This design was run with modified .lib files in place of the original ASAP7 PDK's. Gate delays, capacitances and power were changed (see the excerpt below), so these are not the results of the original ASAP7. The PDK's .lef, .gds and wire RC files are unchanged.

$ cat config.mk
export PLATFORM = asap7
export DESIGN_NAME = ascon_init_ctrl
export DESIGN_NICKNAME = d
export VERILOG_FILES = /design/src/rtl/ascon_init_ctrl.sv
export SDC_FILE = /design/constraint.sdc
export NUM_CORES = 1
export LEC_CHECK = 0
export ABC_AREA = 0
export BUFFER_PORTS_ARGS = -buffer_cell BUFx2_ASAP7_75t_R
export CELL_PAD_IN_SITES_DETAIL_PLACEMENT = 1
export CELL_PAD_IN_SITES_GLOBAL_PLACEMENT = 1
export CORE_AREA = 1 1 43.1 43.3
export CORNER = WC
export CTS_BUF_LIST = BUFx8_ASAP7_75t_R
export CTS_CLUSTER_SIZE = 30
export DETAILED_ROUTE_END_ITERATION = 6
export DIE_AREA = 0 0 44.1 44.3
export PLACE_DENSITY = 0.55
export SYNTH_ARGS = -nofsm -noshare
export SYNTH_HDL_FRONTEND = slang
export SYNTH_SLANG_ARGS = --single-unit
export WC_NLDM_LIB_FILES = /design/modified/asap7sc7p5t_AO_RVT_SS_nldm_211120.lib /design/modified/asap7sc7p5t_INVBUF_RVT_SS_nldm_220122.lib /design/modified/asap7sc7p5t_OA_RVT_SS_nldm_211120.lib /design/modified/asap7sc7p5t_SIMPLE_RVT_SS_nldm_211120.lib /design/modified/asap7sc7p5t_SEQ_RVT_SS_nldm_220123.lib
$ cat constraint.sdc
# times in ps, capacitances in fF
create_clock -name clk -period 440 [get_ports clk]
set_clock_uncertainty 10 [all_clocks]
set_input_delay 22 -clock clk [delete_from_list [all_inputs] [get_ports clk]]
set_output_delay 22 -clock clk [all_outputs]
set_load 1 [all_outputs]
$ cat src/rtl/ascon_init_ctrl.sv
// ASCON initialization controller: loads {IV, K, N}, steps an external one-round
// permutation core ROUNDS times, then folds the key into x3/x4.
module ascon_init_ctrl #(
    parameter int unsigned ROUNDS = 12
) (
    input  logic        clk,
    input  logic        rst_n,
    input  logic        start,
    input  logic [63:0] IV,
    input  logic [63:0] k0,
    input  logic [63:0] k1,
    input  logic [63:0] n0,
    input  logic [63:0] n1,
    output logic [63:0] rnd_x0,
    output logic [63:0] rnd_x1,
    output logic [63:0] rnd_x2,
    output logic [63:0] rnd_x3,
    output logic [63:0] rnd_x4,
    output logic [7:0]  rnd_c,
    input  logic [63:0] rnd_y0,
    input  logic [63:0] rnd_y1,
    input  logic [63:0] rnd_y2,
    input  logic [63:0] rnd_y3,
    input  logic [63:0] rnd_y4,
    output logic        busy,
    output logic        done,
    output logic        valid,
    output logic [63:0] y0,
    output logic [63:0] y1,
    output logic [63:0] y2,
    output logic [63:0] y3,
    output logic [63:0] y4
);

    localparam int unsigned CNT_W = 4;
    localparam logic [CNT_W-1:0] LAST_CNT = CNT_W'(ROUNDS - 1);
    localparam logic [CNT_W-1:0] RC_OFS   = CNT_W'(12 - ROUNDS);

    if (ROUNDS < 1 || ROUNDS > 12) begin : g_bad_rounds
        $error("ascon_init_ctrl: ROUNDS must be within 1..12");
    end

    typedef enum logic [1:0] {
        IDLE = 2'd0,
        RUN  = 2'd1,
        DONE = 2'd2
    } state_t;

    state_t           state;
    logic [63:0]      x0, x1, x2, x3, x4;
    logic [63:0]      ks0, ks1;
    logic [CNT_W-1:0] cnt;
    logic [CNT_W-1:0] rc_idx;

    // Control and datapath share one register process; done defaults low so it pulses.
    always_ff @(posedge clk or negedge rst_n) begin
        if (!rst_n) begin
            state <= IDLE;
            x0    <= '0;
            x1    <= '0;
            x2    <= '0;
            x3    <= '0;
            x4    <= '0;
            ks0   <= '0;
            ks1   <= '0;
            cnt   <= '0;
            busy  <= 1'b0;
            done  <= 1'b0;
            valid <= 1'b0;
        end else begin
            done <= 1'b0;
            case (state)
                IDLE, DONE: begin
                    if (start) begin
                        x0    <= IV;
                        x1    <= k0;
                        x2    <= k1;
                        x3    <= n0;
                        x4    <= n1;
                        ks0   <= k0;
                        ks1   <= k1;
                        cnt   <= '0;
                        valid <= 1'b0;
                        busy  <= 1'b1;
                        state <= RUN;
                    end else begin
                        state <= IDLE;
                    end
                end
                RUN: begin
                    x0  <= rnd_y0;
                    x1  <= rnd_y1;
                    x2  <= rnd_y2;
                    cnt <= cnt + CNT_W'(1);
                    if (cnt == LAST_CNT) begin
                        x3    <= rnd_y3 ^ ks0;
                        x4    <= rnd_y4 ^ ks1;
                        valid <= 1'b1;
                        busy  <= 1'b0;
                        done  <= 1'b1;
                        state <= DONE;
                    end else begin
                        x3 <= rnd_y3;
                        x4 <= rnd_y4;
                    end
                end
                default: state <= IDLE;
            endcase
        end
    end

    // Shorter schedules use the tail of the 12-round constant sequence.
    always_comb begin
        rnd_c  = 8'h00;
        rc_idx = RC_OFS + cnt;
        if (state == RUN) begin
            rnd_c = {4'hF - rc_idx, rc_idx};
        end
    end

    assign rnd_x0 = x0;
    assign rnd_x1 = x1;
    assign rnd_x2 = x2;
    assign rnd_x3 = x3;
    assign rnd_x4 = x4;
    assign y0     = x0;
    assign y1     = x1;
    assign y2     = x2;
    assign y3     = x3;
    assign y4     = x4;

endmodule
$ cat asap7_excerpts/config.mk
# Excerpt of asap7/config.mk
# A value set with ?= is a default, which the design's own settings replace.
export DONT_USE_CELLS          = *x1p*_ASAP7* *xp*_ASAP7*
export DONT_USE_CELLS          += SDF* ICG*
export IO_PLACER_H             ?= M4
export IO_PLACER_V             ?= M5
export MIN_ROUTING_LAYER       ?= M2
export MIN_CLK_ROUTING_LAYER   ?= M4
export MAX_ROUTING_LAYER       ?= M7
$ cat asap7_excerpts/tech.lef
# Excerpt of asap7/lef/asap7_tech_1x_201209.lef
LAYER M2
  TYPE ROUTING ;
  DIRECTION HORIZONTAL ;
  WIDTH 0.018 ;
  PITCH 0.045 0.036 ;
END M2
LAYER M3
  TYPE ROUTING ;
  DIRECTION VERTICAL ;
  PITCH 0.036 ;
  WIDTH 0.018 ;
END M3
LAYER M4
  TYPE ROUTING ;
  DIRECTION HORIZONTAL ;
  PITCH 0.048 ;
  WIDTH 0.024 ;
END M4
LAYER M5
  TYPE ROUTING ;
  DIRECTION VERTICAL ;
  PITCH 0.048 ;
  WIDTH 0.024 ;
END M5
LAYER M6
  TYPE ROUTING ;
  DIRECTION HORIZONTAL ;
  PITCH 0.064 ;
  WIDTH 0.032 ;
END M6
LAYER M7
  TYPE ROUTING ;
  DIRECTION VERTICAL ;
  PITCH 0.064 ;
  WIDTH 0.032 ;
  TYPE ROUTING ;
  DIRECTION VERTICAL ;
END M7
# Excerpt of asap7/lef/asap7sc7p5t_28_R_1x_220121a.lef
SITE asap7sc7p5t
  CLASS CORE ;
  SIZE 0.054 BY 0.270 ;
END asap7sc7p5t
$ cat asap7_excerpts/setRC.tcl
# Excerpt of asap7/setRC.tcl
# kohm/um and fF/um, for estimates until the routed wires are extracted.
set_layer_rc -layer M2 -resistance 4.62311E-02 -capacitance 1.84542E-01
set_layer_rc -layer M3 -resistance 3.63251E-02 -capacitance 1.53955E-01
set_layer_rc -layer M4 -resistance 2.03083E-02 -capacitance 1.89434E-01
set_layer_rc -layer M5 -resistance 1.93005E-02 -capacitance 1.71593E-01
set_layer_rc -layer M6 -resistance 1.18619E-02 -capacitance 1.76146E-01
set_layer_rc -layer M7 -resistance 1.25311E-02 -capacitance 1.47030E-01
set_wire_rc -signal -resistance 3.23151E-02 -capacitance 1.73323E-01
set_wire_rc -clock -resistance 5.13971E-02 -capacitance 1.44549E-01
$ cat asap7_excerpts/modified/cells.lib
/* modified .lib: these are not the original PDK's values */
/* Excerpt of the modified library that the flow read. Cells: for some kinds of gate, the type with
   the most instances after synthesis of the first run. It also covers part of the worst setup path
   after layout of the first run. Some of that path's arcs have their delay table, with only the
   index points near the path's slews and loads. The other tables are samples, cut to their first
   index points. Units and nominal conditions, the same in each file, are given once. Everything
   else is left out. */
/* /design/modified/asap7sc7p5t_AO_RVT_SS_nldm_211120.lib (modified) */
library (asap7sc7p5t_AO_RVT_SS_nldm_211120) {
  delay_model : table_lookup;
  capacitive_load_unit (1,ff);
  leakage_power_unit : "1pW";
  time_unit : "1ps";
  voltage_unit : "1V";
  nom_voltage : 0.63;
  lu_table_template (delay_template_7x7_x1) {
    variable_1 : input_net_transition;
    variable_2 : total_output_net_capacitance;
  }
  power_lut_template (power_template_7x7_x1) {
    variable_1 : input_transition_time;
    variable_2 : total_output_net_capacitance;
  }
  cell (AO221x1_ASAP7_75t_R) {
    area : 0.1458;
    leakage_power () {
      value : 1816.6;
    }
    pin (Y) {
      direction : output;
      function : "(A1 * A2) + (B1 * B2) + (C)";
      timing () {
        related_pin : "A1";
        timing_sense : positive_unate;
        timing_type : combinational;
        cell_rise (delay_template_7x7_x1) {
          index_1 ("5, 10, 20");
          index_2 ("0.72, 1.44");
          values ( \
            "39.7728, 46.0107", \
            "41.3281, 47.5798", \
            "44.7277, 50.9709" \
          );
        }
      }
      internal_power () {
        related_pin : "C";
        when : "(!A1 * !A2 * !B1 * !B2)";
        rise_power (power_template_7x7_x1) {
          index_1 ("5, 10");
          index_2 ("0.72, 1.44");
          values ( \
            "0.0932575, 0.0964752", \
            "0.0917765, 0.0950743" \
          );
        }
      }
    }
    pin (A1) {
      direction : input;
      capacitance : 0.498357;
    }
    pin (A2) {
      direction : input;
      capacitance : 0.461322;
    }
    pin (B1) {
      direction : input;
      capacitance : 0.551368;
    }
    pin (B2) {
      direction : input;
      capacitance : 0.51421;
    }
    pin (C) {
      direction : input;
      capacitance : 0.5106;
    }
  }
}
/* /design/modified/asap7sc7p5t_INVBUF_RVT_SS_nldm_220122.lib (modified) */
library (asap7sc7p5t_INVBUF_RVT_SS_nldm_211120) {
  lu_table_template (delay_template_7x7_x1) {
    variable_1 : input_net_transition;
    variable_2 : total_output_net_capacitance;
  }
  power_lut_template (power_template_7x7_x1) {
    variable_1 : input_transition_time;
    variable_2 : total_output_net_capacitance;
  }
  cell (BUFx2_ASAP7_75t_R) {
    area : 0.0729;
    leakage_power () {
      value : 2489.39;
    }
    pin (Y) {
      direction : output;
      function : "A";
      timing () {
        related_pin : "A";
        timing_sense : positive_unate;
        timing_type : combinational;
        cell_rise (delay_template_7x7_x1) {
          index_1 ("20, 40");
          index_2 ("2.88, 5.76");
          values ( \
            "23.9159, 30.4911", \
            "28.5572, 35.1386" \
          );
        }
      }
      internal_power () {
        related_pin : "A";
        rise_power (power_template_7x7_x1) {
          index_1 ("5, 10, 20");
          index_2 ("1.44, 2.88, 5.76");
          values ( \
            "0.179384, 0.187554, 0.193948", \
            "0.176904, 0.1848, 0.191263", \
            "0.171448, 0.178139, 0.184962" \
          );
        }
      }
    }
    pin (A) {
      direction : input;
      capacitance : 0.5065;
    }
  }
  cell (BUFx3_ASAP7_75t_R) {
    area : 0.08748;
    pin (Y) {
      direction : output;
      function : "A";
      timing () {
        related_pin : "A";
        timing_sense : positive_unate;
        timing_type : combinational;
        cell_rise (delay_template_7x7_x1) {
          index_1 ("40, 80");
          index_2 ("46.08, 92.16");
          values ( \
            "89.1752, 156.175", \
            "95.9929, 163.002" \
          );
        }
      }
    }
    pin (A) {
      direction : input;
      capacitance : 0.587707;
    }
  }
  cell (INVx1_ASAP7_75t_R) {
    area : 0.04374;
    leakage_power () {
      value : 869.804;
    }
    pin (Y) {
      direction : output;
      function : "!A";
      timing () {
        related_pin : "A";
        timing_sense : negative_unate;
        timing_type : combinational;
        cell_rise (delay_template_7x7_x1) {
          index_1 ("5, 10");
          index_2 ("0.72, 1.44, 2.88");
          values ( \
            "7.2533, 10.675, 17.4315", \
            "8.54502, 11.9903, 18.7545" \
          );
        }
      }
    }
    pin (A) {
      direction : input;
      capacitance : 0.746608;
    }
  }
}
/* /design/modified/asap7sc7p5t_OA_RVT_SS_nldm_211120.lib (modified) */
library (asap7sc7p5t_OA_RVT_SS_nldm_211120) {
  lu_table_template (delay_template_7x7_x1) {
    variable_1 : input_net_transition;
    variable_2 : total_output_net_capacitance;
  }
  cell (OA21x2_ASAP7_75t_R) {
    area : 0.10206;
    leakage_power () {
      value : 4941.45;
    }
    pin (Y) {
      direction : output;
      function : "(A1 * B) + (A2 * B)";
      timing () {
        related_pin : "A1";
        timing_sense : positive_unate;
        timing_type : combinational;
        cell_rise (delay_template_7x7_x1) {
          index_1 ("5, 10");
          index_2 ("1.44, 2.88, 5.76");
          values ( \
            "38.6525, 46.0794, 59.042", \
            "40.6124, 48.0494, 61.0163" \
          );
        }
      }
    }
    pin (A1) {
      direction : input;
      capacitance : 0.579696;
    }
    pin (A2) {
      direction : input;
      capacitance : 0.613504;
    }
    pin (B) {
      direction : input;
      capacitance : 0.600717;
    }
  }
}
/* /design/modified/asap7sc7p5t_SIMPLE_RVT_SS_nldm_211120.lib (modified) */
library (asap7sc7p5t_SIMPLE_RVT_SS_nldm_211120) {
  lu_table_template (delay_template_7x7_x1) {
    variable_1 : input_net_transition;
    variable_2 : total_output_net_capacitance;
  }
  cell (AND3x1_ASAP7_75t_R) {
    area : 0.08748;
    leakage_power () {
      value : 2397.4;
    }
    pin (Y) {
      direction : output;
      function : "(A * B * C)";
    }
    pin (A) {
      direction : input;
      capacitance : 0.641942;
    }
    pin (B) {
      direction : input;
      capacitance : 0.598026;
    }
    pin (C) {
      direction : input;
      capacitance : 0.597101;
    }
  }
  cell (AND3x2_ASAP7_75t_R) {
    area : 0.10206;
    pin (Y) {
      direction : output;
      function : "(A * B * C)";
      timing () {
        related_pin : "A";
        timing_sense : positive_unate;
        timing_type : combinational;
        cell_rise (delay_template_7x7_x1) {
          index_1 ("160, 320");
          index_2 ("1.44, 2.88");
          values ( \
            "73.1999, 79.8361", \
            "94.8222, 102.075" \
          );
        }
      }
    }
    pin (A) {
      direction : input;
      capacitance : 0.64124;
    }
    pin (B) {
      direction : input;
      capacitance : 0.596094;
    }
    pin (C) {
      direction : input;
      capacitance : 0.6344;
    }
  }
  cell (NAND2x2_ASAP7_75t_R) {
    area : 0.1458;
    leakage_power () {
      value : 4528.33;
    }
    pin (Y) {
      direction : output;
      function : "(!A) + (!B)";
      timing () {
        related_pin : "A";
        timing_sense : negative_unate;
        timing_type : combinational;
        cell_rise (delay_template_7x7_x1) {
          index_1 ("5, 10");
          index_2 ("1.44, 2.88");
          values ( \
            "15.1286, 19.9382", \
            "16.7411, 21.6248" \
          );
        }
      }
    }
    pin (A) {
      direction : input;
      capacitance : 1.89869;
    }
    pin (B) {
      direction : input;
      capacitance : 2.02561;
    }
  }
  cell (NOR2x1_ASAP7_75t_R) {
    area : 0.08748;
    leakage_power () {
      value : 1595.99;
    }
    pin (Y) {
      direction : output;
      function : "(!A * !B)";
      timing () {
        related_pin : "A";
        timing_sense : negative_unate;
        timing_type : combinational;
        cell_rise (delay_template_7x7_x1) {
          index_1 ("5, 10");
          index_2 ("0.72, 1.44");
          values ( \
            "16.1759, 21.57", \
            "18.0691, 23.5032" \
          );
        }
      }
    }
    pin (A) {
      direction : input;
      capacitance : 0.959009;
    }
    pin (B) {
      direction : input;
      capacitance : 0.974767;
    }
  }
  cell (OR4x1_ASAP7_75t_R) {
    area : 0.10206;
    leakage_power () {
      value : 1094.93;
    }
    pin (Y) {
      direction : output;
      function : "(A) + (B) + (C) + (D)";
      timing () {
        related_pin : "A";
        timing_sense : positive_unate;
        timing_type : combinational;
        cell_rise (delay_template_7x7_x1) {
          index_1 ("5, 10");
          index_2 ("0.72, 1.44, 2.88");
          values ( \
            "14.8866, 18.6549, 25.8743", \
            "16.3337, 20.1028, 27.3615" \
          );
        }
      }
    }
    pin (A) {
      direction : input;
      capacitance : 0.515209;
    }
    pin (B) {
      direction : input;
      capacitance : 0.474188;
    }
    pin (C) {
      direction : input;
      capacitance : 0.470443;
    }
    pin (D) {
      direction : input;
      capacitance : 0.4882;
    }
  }
  cell (TIEHIx1_ASAP7_75t_R) {
    area : 0.04374;
    leakage_power () {
      value : 2.41503;
    }
    pin (H) {
      direction : output;
      function : "1";
    }
  }
  cell (XNOR2x2_ASAP7_75t_R) {
    area : 0.16038;
    leakage_power () {
      value : 6100.73;
    }
    pin (Y) {
      direction : output;
      function : "(A * B) + (!A * !B)";
      timing () {
        related_pin : "A";
        timing_sense : positive_unate;
        timing_type : combinational;
        when : "B";
        cell_rise (delay_template_7x7_x1) {
          index_1 ("5, 10, 20");
          index_2 ("1.44, 2.88, 5.76");
          values ( \
            "27.392, 32.4472, 41.1817", \
            "28.5288, 33.5858, 42.3212", \
            "30.7693, 35.817, 44.5551" \
          );
        }
      }
    }
    pin (A) {
      direction : input;
      capacitance : 1.0285;
    }
    pin (B) {
      direction : input;
      capacitance : 0.979022;
    }
  }
}
/* /design/modified/asap7sc7p5t_SEQ_RVT_SS_nldm_220123.lib (modified) */
library (asap7sc7p5t_SEQ_RVT_SS_nldm_220123) {
  lu_table_template (delay_template_7x7) {
    variable_1 : input_net_transition;
    variable_2 : total_output_net_capacitance;
  }
  power_lut_template (passive_power_template_7x1) {
    variable_1 : input_transition_time;
  }
  cell (DFFASRHQNx1_ASAP7_75t_R) {
    area : 0.37908;
    leakage_power () {
      value : 4645.09;
    }
    pin (QN) {
      direction : output;
      function : "IQN";
      timing () {
        related_pin : "CLK";
        timing_sense : non_unate;
        timing_type : rising_edge;
        cell_rise (delay_template_7x7) {
          index_1 ("10, 20");
          index_2 ("2.88, 5.76");
          values ( \
            "70.2028, 86.0456", \
            "72.8495, 88.6925" \
          );
        }
      }
    }
    pin (CLK) {
      direction : input;
      capacitance : 0.442662;
      internal_power () {
        when : "(!D * !RESETN * !SETN * !QN)";
        rise_power (passive_power_template_7x1) {
          index_1 ("5, 10, 20");
          values ( \
            "0.290807, 0.288654, 0.285242" \
          );
        }
      }
    }
    pin (D) {
      direction : input;
      capacitance : 0.538367;
    }
    pin (RESETN) {
      direction : input;
      capacitance : 0.718106;
    }
    pin (SETN) {
      direction : input;
      capacitance : 1.04694;
    }
    ff (IQN,IQNN) {
      clear : "!SETN";
      clocked_on : "CLK";
      next_state : "!D";
      preset : "!RESETN";
    }
  }
}
Results with the modified .lib:
# The excerpt's cells in the synthesized netlist of the first run
[synth_cells_by_type]
columns = ["lib_cell", "n", "total_area_um2"]
rows = [
  ["BUFx2", 502, 36.596],
  ["DFFASRHQNx1", 457, 173.240],
  ["INVx1", 455, 19.902],
  ["AND3x1", 198, 17.321],
  ["AO221x1", 191, 27.848],
  ["NOR2x1", 129, 11.285],
  ["XNOR2x2", 128, 20.529],
  ["OA21x2", 63, 6.430],
  ["BUFx3", 8, 0.700],
  ["NAND2x2", 2, 0.292],
  ["AND3x2", 1, 0.102],
  ["OR4x1", 1, 0.102],
  ["TIEHIx1", 1, 0.044],
  ["other types (15)", 415, 55.229],
  ["total", 2551, 369.618],
]

# Cell delays on the worst setup path of the routed design of the first run
# Extracted parasitics: loads include the wires, and delays are computed at the effective capacitance, not at the whole load.
[layout_launch]
path_kind = "flip-flop to output port"
launch_clk_at_ps = 87.9
[layout_arcs]
columns = ["lib_cell", "arc", "edges", "input_wire_delay_ps", "in_slew_ps", "fanout", "load_fF", "arc_delay_ps"]
rows = [
  ["DFFASRHQNx1", "CLK->QN", "rise->rise", 0.0, 14.1, 3, 3.93, 76.9],
  ["BUFx3", "A->Y", "rise->rise", 0.2, 55.7, 72, 54.12, 90.9],
  ["AND3x2", "A->Y", "rise->rise", 13.4, 201.7, 3, 2.24, 82.6],
  ["BUFx2", "A->Y", "rise->rise", 0.1, 32.1, 1, 4.00, 28.6],
]
[layout_capture]
arrival_ps = 382.4
required_ps = 408.0
path_slack_ps = 25.6

Results with the modified .lib:
==> results of run 1 <==
-- power by group through the flow --
stage          Sequential, W  Combinational, W  Clock, W
4_1_cts              0.00251           0.00401   0.00108
3_3_place_gp         0.00252           0.00349         0
2_1_floorplan        0.00249           0.00230         0
5_1_grt              0.00254           0.00439   0.00112
6_report             0.00252           0.00418   0.00107
3_5_place_dp         0.00253           0.00350         0
-- worst min path at each step --
stage / to / slack [ps] / cells past startpoint
2_1_floorplan: busy / -8 / 0
3_3_place_gp: rnd_x3[58] / 37 / 1
3_5_place_dp: rnd_x3[58] / 36 / 1
4_1_cts: rnd_x2[16] / -44 / 2
5_1_grt: ks1[30] / 0.007 / 4
6_report: rnd_x4[31] / 5 / 5
-- worst min-delay path: cells and delay by family --
family | cells | cell delay [ps]
XOR/XNOR | 1 | 27
AO/OA/AOI/OAI | 1 | 18
buffers and inverters | 3 | 53
-- synth_stat cells, types with 2 or more instances --
cell         number  area, µm²
AND4x1          128       13.1
AND3x1          198       17.3
AO21x1          135       11.8
NOR2x1          129       11.3
AOI221x1        128       26.1
BUFx12f           9       2.36
INVx1           455       19.9
AND2x2            2      0.175
AO221x1         191       27.8
OA21x2           63       6.43
OA211x2           2      0.233
XNOR2x2         128       20.5
AND2x4            2      0.292
BUFx2           502       36.6
BUFx3             8      0.700
NOR2x2            2      0.292
DFFASRHQNx1     457        173
NAND2x2           2      0.292
-- logic make-up after synthesis --
| family | count (synthesis) |
|---|---|
| buf+inv | 976 |
| flops | 457 |
| xor+xnor | 128 |
| other cells | 1 |
| compound gates | 523 |
| simple gates | 466 |
-- per-stage QoR --
step | utilization | setup WS, ps | instances | hold WS, ps | power, W
finish | 0.337 | 25.6 | 5978 | 5.39 | 0.00776
global placement | 0.263 | 60.0 | 4281 | 36.5 | 0.00601
CTS | 0.309 | 12.2 | 5277 | -44.0 | 0.00760
detailed placement | 0.263 | 57.9 | 4281 | 35.8 | 0.00603
global route | 0.337 | 1.37 | 5978 | 0.00741 | 0.00805
floorplan | - | 118 | 3007 | -8.06 | 0.00480
-- what timing repair did --
item / CTS / global route
hold buffers: 880 / 701
endpoints found under the setup margin: 0 / 9
hold endpoints to repair: 515 / 391
-- layout make-up --
type | count | area [µm²]
Fill cell | 10917 | 1170
Timing Repair Buffer | 2984 | 221
Sequential cell | 457 | 173
Multi-Input combinational cell | 1117 | 137
Inverter | 456 | 20.0
Tie cell | 457 | 20.0
Clock buffer | 81 | 14.2
Tap cell | 391 | 11.4
Clock inverter | 35 | 1.88
-- registers in the layout, indices dropped and copies added (netlist names) --
register / count
ks0: 64
ks1: 64
rnd_x0: 64
rnd_x1: 64
rnd_x2: 64
rnd_x3: 64
rnd_x4: 64
cnt: 4
state: 2
busy: 1
done: 1
valid: 1
-- routing by layer --
metal,up-vias,track usage,share of wire
M7,-,0,0
M5,12,0.0532,0.073
M4,939,0.0743,0.15
M3,3545,0.219,0.46
M2,22208,0.230,0.33
M1,13866,-,-
M6,0,0,0
==> results.toml, run 1 <==
[power_and_ir_drop]
powerDensity_mw_per_mm2 = 13000
clock_power_share = 0.137
leakagePower_nw = 7880
p_switching_w = 0.00269
p_seq_frac = 0.324
combPwrFrac = 0.538
peakVddDrop_mv = 3.56
p_sw_frac = 0.347
p_int_w = 0.00506

[worst_setup_path]
r2r_end = "rnd_x3[15]"
startpoint = "state[1]"
slowest_stage = "BUFx3"
cp_top_family = "buffers and inverters"
endpoint = "rnd_c[2]"
cpPeakStageDelay_ps = 91
reg2regPathDepth = 7
cp_max_fo = 72
cp_num_buf_inv = 2
reg2reg_slack_ps = 26
worstPathArrival_ps = 382
rr_startpoint = "state[0]"
cp_cell_sequence = "BUFx3, AND3x2, BUFx2"
cp.depth = 3
cp.required_ps = 408
end_kind = "output pin"
start_kind = "register"
path_class = "reg2out"

[route]
drtIter0Drc = 1059
wl_m2_um = 6660
drtPass1Iterations = 5
via_per_inst = 6.79
vias = 40570
drcViolationCount = 0
wl_m3_um = 9320
drt_wl_total_um = 20500
antenna_left = 0
wl_m4_um = 2990
wire_per_inst_um = 3.42

[floorplan]
fp-row-count = 156
start_util = 0.209
die_y_um = 44.3
io_pins = 1294
die_w_um = 44.1
die_area_mm2 = 0.00195
coreArea_mm2 = 0.00177

[global_routing]
grt_start_max_net_pins = 73
grt_pass1_wl_um = 26100
grt_usage = 0.116
grt_overflow_total = 0
first_global_vias = 34273

[placement]
dp.final_hpwl_um = 15400
port_buffers = 1293
place_area_um2 = 467
place_congestion = 0.615

[layout]
design_area_um2 = 598
final_nets = 6184
layout_commonest_cell = "BUFx2"
antenna_cells = 0
most-common-layout-cells = "BUFx2, INVx1, DFFASRHQNx1, TIEHIx1, AND3x1"
drive_gt1_frac = 0.587
area_growth_pct = 61.8

[yosys]
synth-seq-cells = 457
synth_warnings = 1
synth-compound-area-share = 0.197
synth_adder_area_share = 0
netlist_instances = 2551
synthFlopType = "DFFASRHQNx1"
async_reset_ff_frac = 1.00
synth-simple-area-share = 0.116
synth.avg_cell_area_um2 = 0.145
synth_comb_area_leader = "compound AO/OA/AOI/OAI gates"
synth_cell_type_count = 28
synth-xor-area-share = 0.0555
seq_area_frac_synth = 0.469
synth_area_um2 = 370

[cts]
cts_tree = "done"
insertion_delay_ps = 89
cts_setup_buffers = 0
cts.sink_count = 457
cts_root_buf = "BUFx8"
cts_max_level = 3
clk_transition_reported_paths_ps = 15
cts_buffers = 68
clock_path_buffers = 3

[run_status]
status = "finished, final reports clean"

[timing]
hold_viol_final = 0
min_period_ps = 414
rsz0062_at_grt = "no"
max_freq_mhz = 2410
worstMarginPinSlew_ps = 212
drv_slew = 0
finalSetupTns_ps = 0
relSlewSlack = 0.337
finalCritPeriodShare = 0.942
setup_violations = 0

[flow_run]
maxCapViolCount = 0

[hold_path]
hold_start = "rnd_y4[31]"
min_path_type = "in2reg"
No activity file was read; power rests on OpenSTA's default activity.
==> inputs of run 2 (changes only) <==
==> config.mk (replaced) <==
export PLATFORM = asap7
export DESIGN_NAME = ascon_init_ctrl
export DESIGN_NICKNAME = d
export VERILOG_FILES = /design/src/rtl/ascon_init_ctrl.sv
export SDC_FILE = /design/constraint.sdc
export NUM_CORES = 1
export LEC_CHECK = 0
export ABC_AREA = 1
export BUFFER_PORTS_ARGS = -buffer_cell BUFx2_ASAP7_75t_R
export CELL_PAD_IN_SITES_DETAIL_PLACEMENT = 1
export CELL_PAD_IN_SITES_GLOBAL_PLACEMENT = 1
export CORE_AREA = 1 1 43.3 43.5
export CORNER = WC
export CTS_BUF_LIST = BUFx8_ASAP7_75t_R
export CTS_CLUSTER_SIZE = 30
export DETAILED_ROUTE_END_ITERATION = 6
export DIE_AREA = 0 0 44.3 44.5
export PLACE_DENSITY = 0.57
export SYNTH_ARGS = -nofsm -noshare
export SYNTH_HDL_FRONTEND = slang
export SYNTH_SLANG_ARGS = --single-unit
export TNS_END_PERCENT = 5
export WC_NLDM_LIB_FILES = /design/modified/asap7sc7p5t_AO_RVT_SS_nldm_211120.lib /design/modified/asap7sc7p5t_INVBUF_RVT_SS_nldm_220122.lib /design/modified/asap7sc7p5t_OA_RVT_SS_nldm_211120.lib /design/modified/asap7sc7p5t_SIMPLE_RVT_SS_nldm_211120.lib /design/modified/asap7sc7p5t_SEQ_RVT_SS_nldm_220123.lib
Results with the modified .lib:
==> results.toml, run 2 <==
[power_and_ir_drop]
p_sw_frac = 0.343
peakVddDrop_mv = 4.08
leakagePower_nw = 7970
combPwrFrac = 0.561
p_int_w = 0.00562
powerDensity_mw_per_mm2 = 14100
clock_power_share = 0.134
p_seq_frac = 0.305
p_switching_w = 0.00294

[timing]
max_freq_mhz = 2360
finalCritPeriodShare = 0.962
worstMarginPinSlew_ps = 200
relSlewSlack = 0.374
hold_viol_final = 0
setup_violations = 0
finalSetupTns_ps = 0
drv_slew = 0
rsz0062_at_grt = "no"
min_period_ps = 423

[cts]
cts_root_buf = "BUFx8"
cts_buffers = 71
insertion_delay_ps = 90
cts_max_level = 3
clk_transition_reported_paths_ps = 15
clock_path_buffers = 3
cts.sink_count = 457
cts_tree = "done"

[run_status]
status = "finished, final reports clean"

[yosys]
synth_cell_type_count = 28
synthFlopType = "DFFASRHQNx1"
netlist_instances = 3044
synth_commonest_cells = "INVx1, DFFASRHQNx1, BUFx2, AO21x1, AOI21x1"
yosys-top-cells-area = "DFFASRHQNx1, AOI21x1, AO21x1"
yosysMostFrequentCell = "INVx1"
synth-xor-area-share = 0.0523
synth_comb_area_leader = "compound AO/OA/AOI/OAI gates"
synth_adder_area_share = 0
async_reset_ff_frac = 1.00
synth_top_cell_area_share = 0.438
synth_warnings = 1
synth_area_um2 = 396
synth_largest_area_cell = "DFFASRHQNx1"
synth-compound-area-share = 0.238
synth.avg_cell_area_um2 = 0.130
synth-simple-area-share = 0.108
seq_area_frac_synth = 0.438
synth-seq-cells = 457

[layout]
area_growth_pct = 54.0
drive_gt1_frac = 0.530
final_cells = 6265
design_area_um2 = 610
final_nets = 6463
antenna_cells = 0
most-common-layout-cells = "BUFx2, INVx1, DFFASRHQNx1, TIEHIx1, AO21x1"
fillers = 11246
layout_commonest_cell = "BUFx2"

[floorplan]
io_pins = 1294
die_area_mm2 = 0.00197
start_util = 0.221
coreArea_mm2 = 0.00179
die_y_um = 44.5
fp-row-count = 157
die_w_um = 44.3

[worst_setup_path]
slowest_stage = "AND3x1"
r2r_end = "rnd_x2[0]"
cpPeakStageDelay_ps = 82
worstPathArrival_ps = 476
cp.required_ps = 492
reg2regPathDepth = 7
cp_max_fo = 34
cp_cell_sequence = "BUFx3, BUFx3, BUFx6f, BUFx2, AND3x1, AO21x1, AO21x1"
startpoint = "state[0]"
endpoint = "rnd_x2[0]"
reg2reg_slack_ps = 17
start_kind = "register"
end_kind = "register"
path_class = "reg2reg"
rr_startpoint = "state[0]"

[global_routing]
grt_start_max_net_pins = 80
grt_overflow_total = 0
first_global_vias = 36881
grt_usage = 0.110
grt_pass1_wl_um = 25600

[hold_path]
min_path_type = "in2reg"

[placement]
place_area_um2 = 494
dp.final_hpwl_um = 14200
place_inst = 4796
port_buffers = 1293
place_congestion = 0.605

[route]
drtIter0Drc = 614
wire_per_inst_um = 3.02
drcViolationCount = 0
drtPass1Iterations = 4
via_per_inst = 6.54
antenna_left = 0
vias = 40952
drt_wl_total_um = 18900

[flow_run]
maxCapViolCount = 0
-- run 2: cell types whose count changed after synthesis, moves of 68 or more --
cell,change
NAND2x1,+86
NOR2x1,-128
AOI21x1,+384
AOI221x1,-128
OR3x1,+68
AO21x1,+315
AND4x1,-128
AO221x1,-191
INVx1,+117
-- run 2: timing repair --
| action | CTS | global route |
|---|---|---|
| hold endpoints to repair | 527 | 172 |
| hold buffers | 985 | 357 |
| endpoints found under the setup margin | 0 | 74 |
| setup buffers | 0 | 2 |
-- run 2: area by class of cell --
cell class / instances / area [µm²] / share of cell area
tie cells: 457 / 20.0 / 0.0328
multi-input cells: 1500 / 158 / 0.258
inverters: 577 / 25.6 / 0.0420
well taps: 393 / 11.5 / 0.0188
clock buffers: 89 / 15.6 / 0.0255
clock inverters: 36 / 2.04 / 0.00335
repair buffers: 2756 / 204 / 0.335
flip-flops and latches: 457 / 173 / 0.284
-- run 2: worst min path at each step --
stage | from | to | slack [ps] | depth (start not counted)
3_5_place_dp | rst_n | rnd_x0[37] | 46 | 1
5_1_grt | n1[21] | rnd_x4[21] | 0.3 | 7
3_3_place_gp | rst_n | rnd_x0[11] | 45 | 1
4_1_cts | rnd_y0[7] | rnd_x0[7] | -28 | 3
2_1_floorplan | rst_n | busy | -8 | 0
6_report | k0[49] | ks0[49] | 6 | 4
-- run 2: power by group through the flow --
| stage | logic, W | clock network (W) | registers [W] |
|---|---|---|---|
| floorplan | 0.00298 | 0 | 0.00259 |
| global placement | 0.00411 | 0 | 0.00263 |
| detailed placement | 0.00412 | 0 | 0.00264 |
| CTS | 0.00469 | 0.00116 | 0.00262 |
| global route | 0.00504 | 0.00120 | 0.00265 |
| finish | 0.00481 | 0.00115 | 0.00262 |
-- run 2: metal layers --
metal,track usage,vias up,routed length (µm),share of wire
M1,-,14492,-,-
M2,0.236,22338,6740,0.36
M3,0.203,3171,8530,0.45
M4,0.0583,941,2470,0.13
M5,0.0463,8,1190,0.063
M6,0,2,0,0
M7,0,-,0,0
-- run 2: per-stage QoR --
stage          total power [W]  hold WS (ps)  setup slack [ps]   util
2_1_floorplan          0.00556         -8.06               138      -
3_3_place_gp           0.00674          44.7              28.1  0.276
3_5_place_dp           0.00676          45.9              24.1  0.276
4_1_cts                0.00847         -27.9              2.88  0.326
5_1_grt                0.00889         0.339              3.52  0.341
6_report               0.00857          6.39              16.7  0.341
-- run 2: logic make-up (layout without fill, tap and decap cells) --
logic type	count (synthesis)	in the layout
XOR/XNOR	129	129
other	1	457
AND/OR/NAND/NOR	468	468
AO/OA/AOI/OAI	903	903
flip-flops	457	457
buffers and inverters	1086	3458
-- run 2: critical path: cells and delay by family, from the launching register on --
kind	cells	cell delay (ps)
simple gates	1	82
flops	1	56
buf+inv	4	144
compound gates	2	70
==> inputs of run 3 (changes only) <==
--- a/config.mk
+++ b/config.mk
@@ -9,13 +9,14 @@
 export BUFFER_PORTS_ARGS = -buffer_cell BUFx2_ASAP7_75t_R
 export CELL_PAD_IN_SITES_DETAIL_PLACEMENT = 1
 export CELL_PAD_IN_SITES_GLOBAL_PLACEMENT = 1
-export CORE_AREA = 1 1 43.3 43.5
+export CORE_AREA = 1 1 42.9 43.1
 export CORNER = WC
 export CTS_BUF_LIST = BUFx8_ASAP7_75t_R
 export CTS_CLUSTER_SIZE = 30
 export DETAILED_ROUTE_END_ITERATION = 6
-export DIE_AREA = 0 0 44.3 44.5
-export PLACE_DENSITY = 0.57
+export DIE_AREA = 0 0 43.9 44.1
+export MAX_ROUTING_LAYER = M5
+export PLACE_DENSITY = 0.58
 export SYNTH_ARGS = -nofsm -noshare
 export SYNTH_HDL_FRONTEND = slang
 export SYNTH_SLANG_ARGS = --single-unit
==> constraint.sdc (replaced) <==
# times in ps, capacitances in fF
create_clock -name clk -period 490 [get_ports clk]
set_clock_uncertainty 10 [all_clocks]
set_input_delay 24.5 -clock clk [delete_from_list [all_inputs] [get_ports clk]]
set_output_delay 24.5 -clock clk [all_outputs]
set_load 1 [all_outputs]
Results with the modified .lib:
==> results.toml, run 3 (synthesized netlist as in run 2, its figures left out) <==
[run_status]
status = "finished, final reports clean"

[floorplan]
start_util = 0.226
die_w_um = 43.9
die_area_mm2 = 0.00194
die_y_um = 44.1
coreArea_mm2 = 0.00175
fp-row-count = 155
io_pins = 1294

[worst_setup_path]
slowest_stage = "DFFASRHQNx1"
reg2reg_slack_ps = 21
start_kind = "register"
cpPeakStageDelay_ps = 82
reg2regPathDepth = 9
end_kind = "register"
path_class = "reg2reg"
worstPathArrival_ps = 524
cp_max_fo = 54
cp.required_ps = 545
r2r_end = "rnd_x3[26]"
cp_common_cell = "AOI21x1"
cp_cell_sequence = "INVx5, NAND2x2, INVx11, BUFx6f, AOI21x1, AOI21x1, BUFx2, AOI21x1, BUFx2"
rr_startpoint = "state[0]"

[route]
drtPass1Iterations = 4
drcViolationCount = 0
antenna_left = 0
wl_m4_um = 2320
wl_m2_um = 6730
vias = 40461
wire_per_inst_um = 3.02
wl_m3_um = 8350
via_per_inst = 6.56
drt_wl_total_um = 18600
drtIter0Drc = 604

[placement]
port_buffers = 1293
place_congestion = 0.671
place_area_um2 = 491
place_inst = 4752
dp.final_hpwl_um = 13800

[layout]
final_nets = 6376
design_area_um2 = 602
regArea_um2 = 173
antenna_cells = 0
area_growth_pct = 52.1
drive_gt1_frac = 0.522
most-common-layout-cells = "BUFx2, INVx1, DFFASRHQNx1, TIEHIx1, AO21x1"
multi_input_area_um2 = 158
layout_commonest_cell = "BUFx2"
final_cells = 6170
fillers = 11219

[timing]
setup_violations = 0
hold_viol_final = 0
rsz0062_at_grt = "no"
drv_slew = 0
min_period_ps = 469
relSlewSlack = 0.201
max_freq_mhz = 2130
finalCritPeriodShare = 0.957
timing.hold.ws_ps = 6.89
finalSetupTns_ps = 0
worstMarginPinSlew_ps = 256

[power_and_ir_drop]
leakagePower_nw = 7780
peakVddDrop_mv = 3.44
powerDensity_mw_per_mm2 = 12600

[hold_path]
min_path_type = "in2reg"
holdPathStages = 2
holdPathEnd = "state[0]"
hold_start = "start"

[global_routing]
grt_usage = 0.142
grt_start_max_net_pins = 81
grt_overflow_total = 0
grt_pass1_wl_um = 25100
first_global_vias = 36336

[cts]
cts.sink_count = 457
insertion_delay_ps = 90
clk_transition_reported_paths_ps = 16
cts_root_buf = "BUFx8"
cts_tree = "done"
cts_max_level = 3
cts_setup_buffers = 0
clock_path_buffers = 3
cts_buffers = 70

[flow_run]
maxCapViolCount = 0
## run 3: changes by cell type in the layout (fill, tap and decap cells not counted), sizes merged
cell / change
BUF: -90
## run 3: final cells by class
class	instances	share of cell area
repair buffers	2670	0.328
flip-flops and latches	457	0.288
multi-input cells	1500	0.262
inverters	577	0.0425
tie cells	457	0.0332
clock buffers	85	0.0247
well taps	388	0.0188
clock inverters	36	0.00329
## run 3: worst max-delay path: cells and delay by family (launching register included)
kind | cells | cell delay, ps
buffers and inverters | 5 | 145
and+or+nand+nor | 1 | 53
DFF | 1 | 82
AOI/OAI and AO/OA | 3 | 92
## run 3: power breakdown
group	internal (W)	leakage [nW]	switching [W]
Sequential	0.00209	1280	0.000259
Combinational	0.00228	6100	0.00198
Clock	0.000616	398	0.000375
## run 3: per-layer routing
layer | global-route usage | up-vias | share of wire
M6 | - | 0 | 0
M3 | 0.204 | 3046 | 0.45
M5 | 0.0450 | 0 | 0.067
M1 | - | 14315 | -
M7 | - | - | 0
M2 | 0.237 | 22140 | 0.36
M4 | 0.0549 | 960 | 0.12
## run 3: per-stage QoR
step / setup WS (ps) / utilization / total power [W]
3_3_place_gp: 56.3 / 0.280 / 0.00600
4_1_cts: 36.0 / 0.330 / 0.00753
6_report: 21.0 / 0.344 / 0.00761
5_1_grt: 2.83 / 0.344 / 0.00788
2_1_floorplan: 188 / - / 0.00500
3_5_place_dp: 50.6 / 0.280 / 0.00602
## run 3: worst max-delay path by stage
stage	from	endpoint	slack (ps)	cells after the start
2_1_floorplan	state[0]	rnd_x3[11]	188	9
3_3_place_gp	state[0]	rnd_x0[54]	56	7
3_5_place_dp	state[0]	rnd_x0[54]	51	7
4_1_cts	state[0]	rnd_x0[57]	36	8
5_1_grt	state[0]	rnd_x0[58]	3	8
6_report	state[0]	rnd_x3[26]	21	9
## run 3: what timing repair did
| action | 4_1_cts | 5_1_grt |
|---|---|---|
| hold endpoints to repair | 530 | 171 |
| hold buffers | 975 | 321 |
| setup endpoints to repair | 0 | 0 |
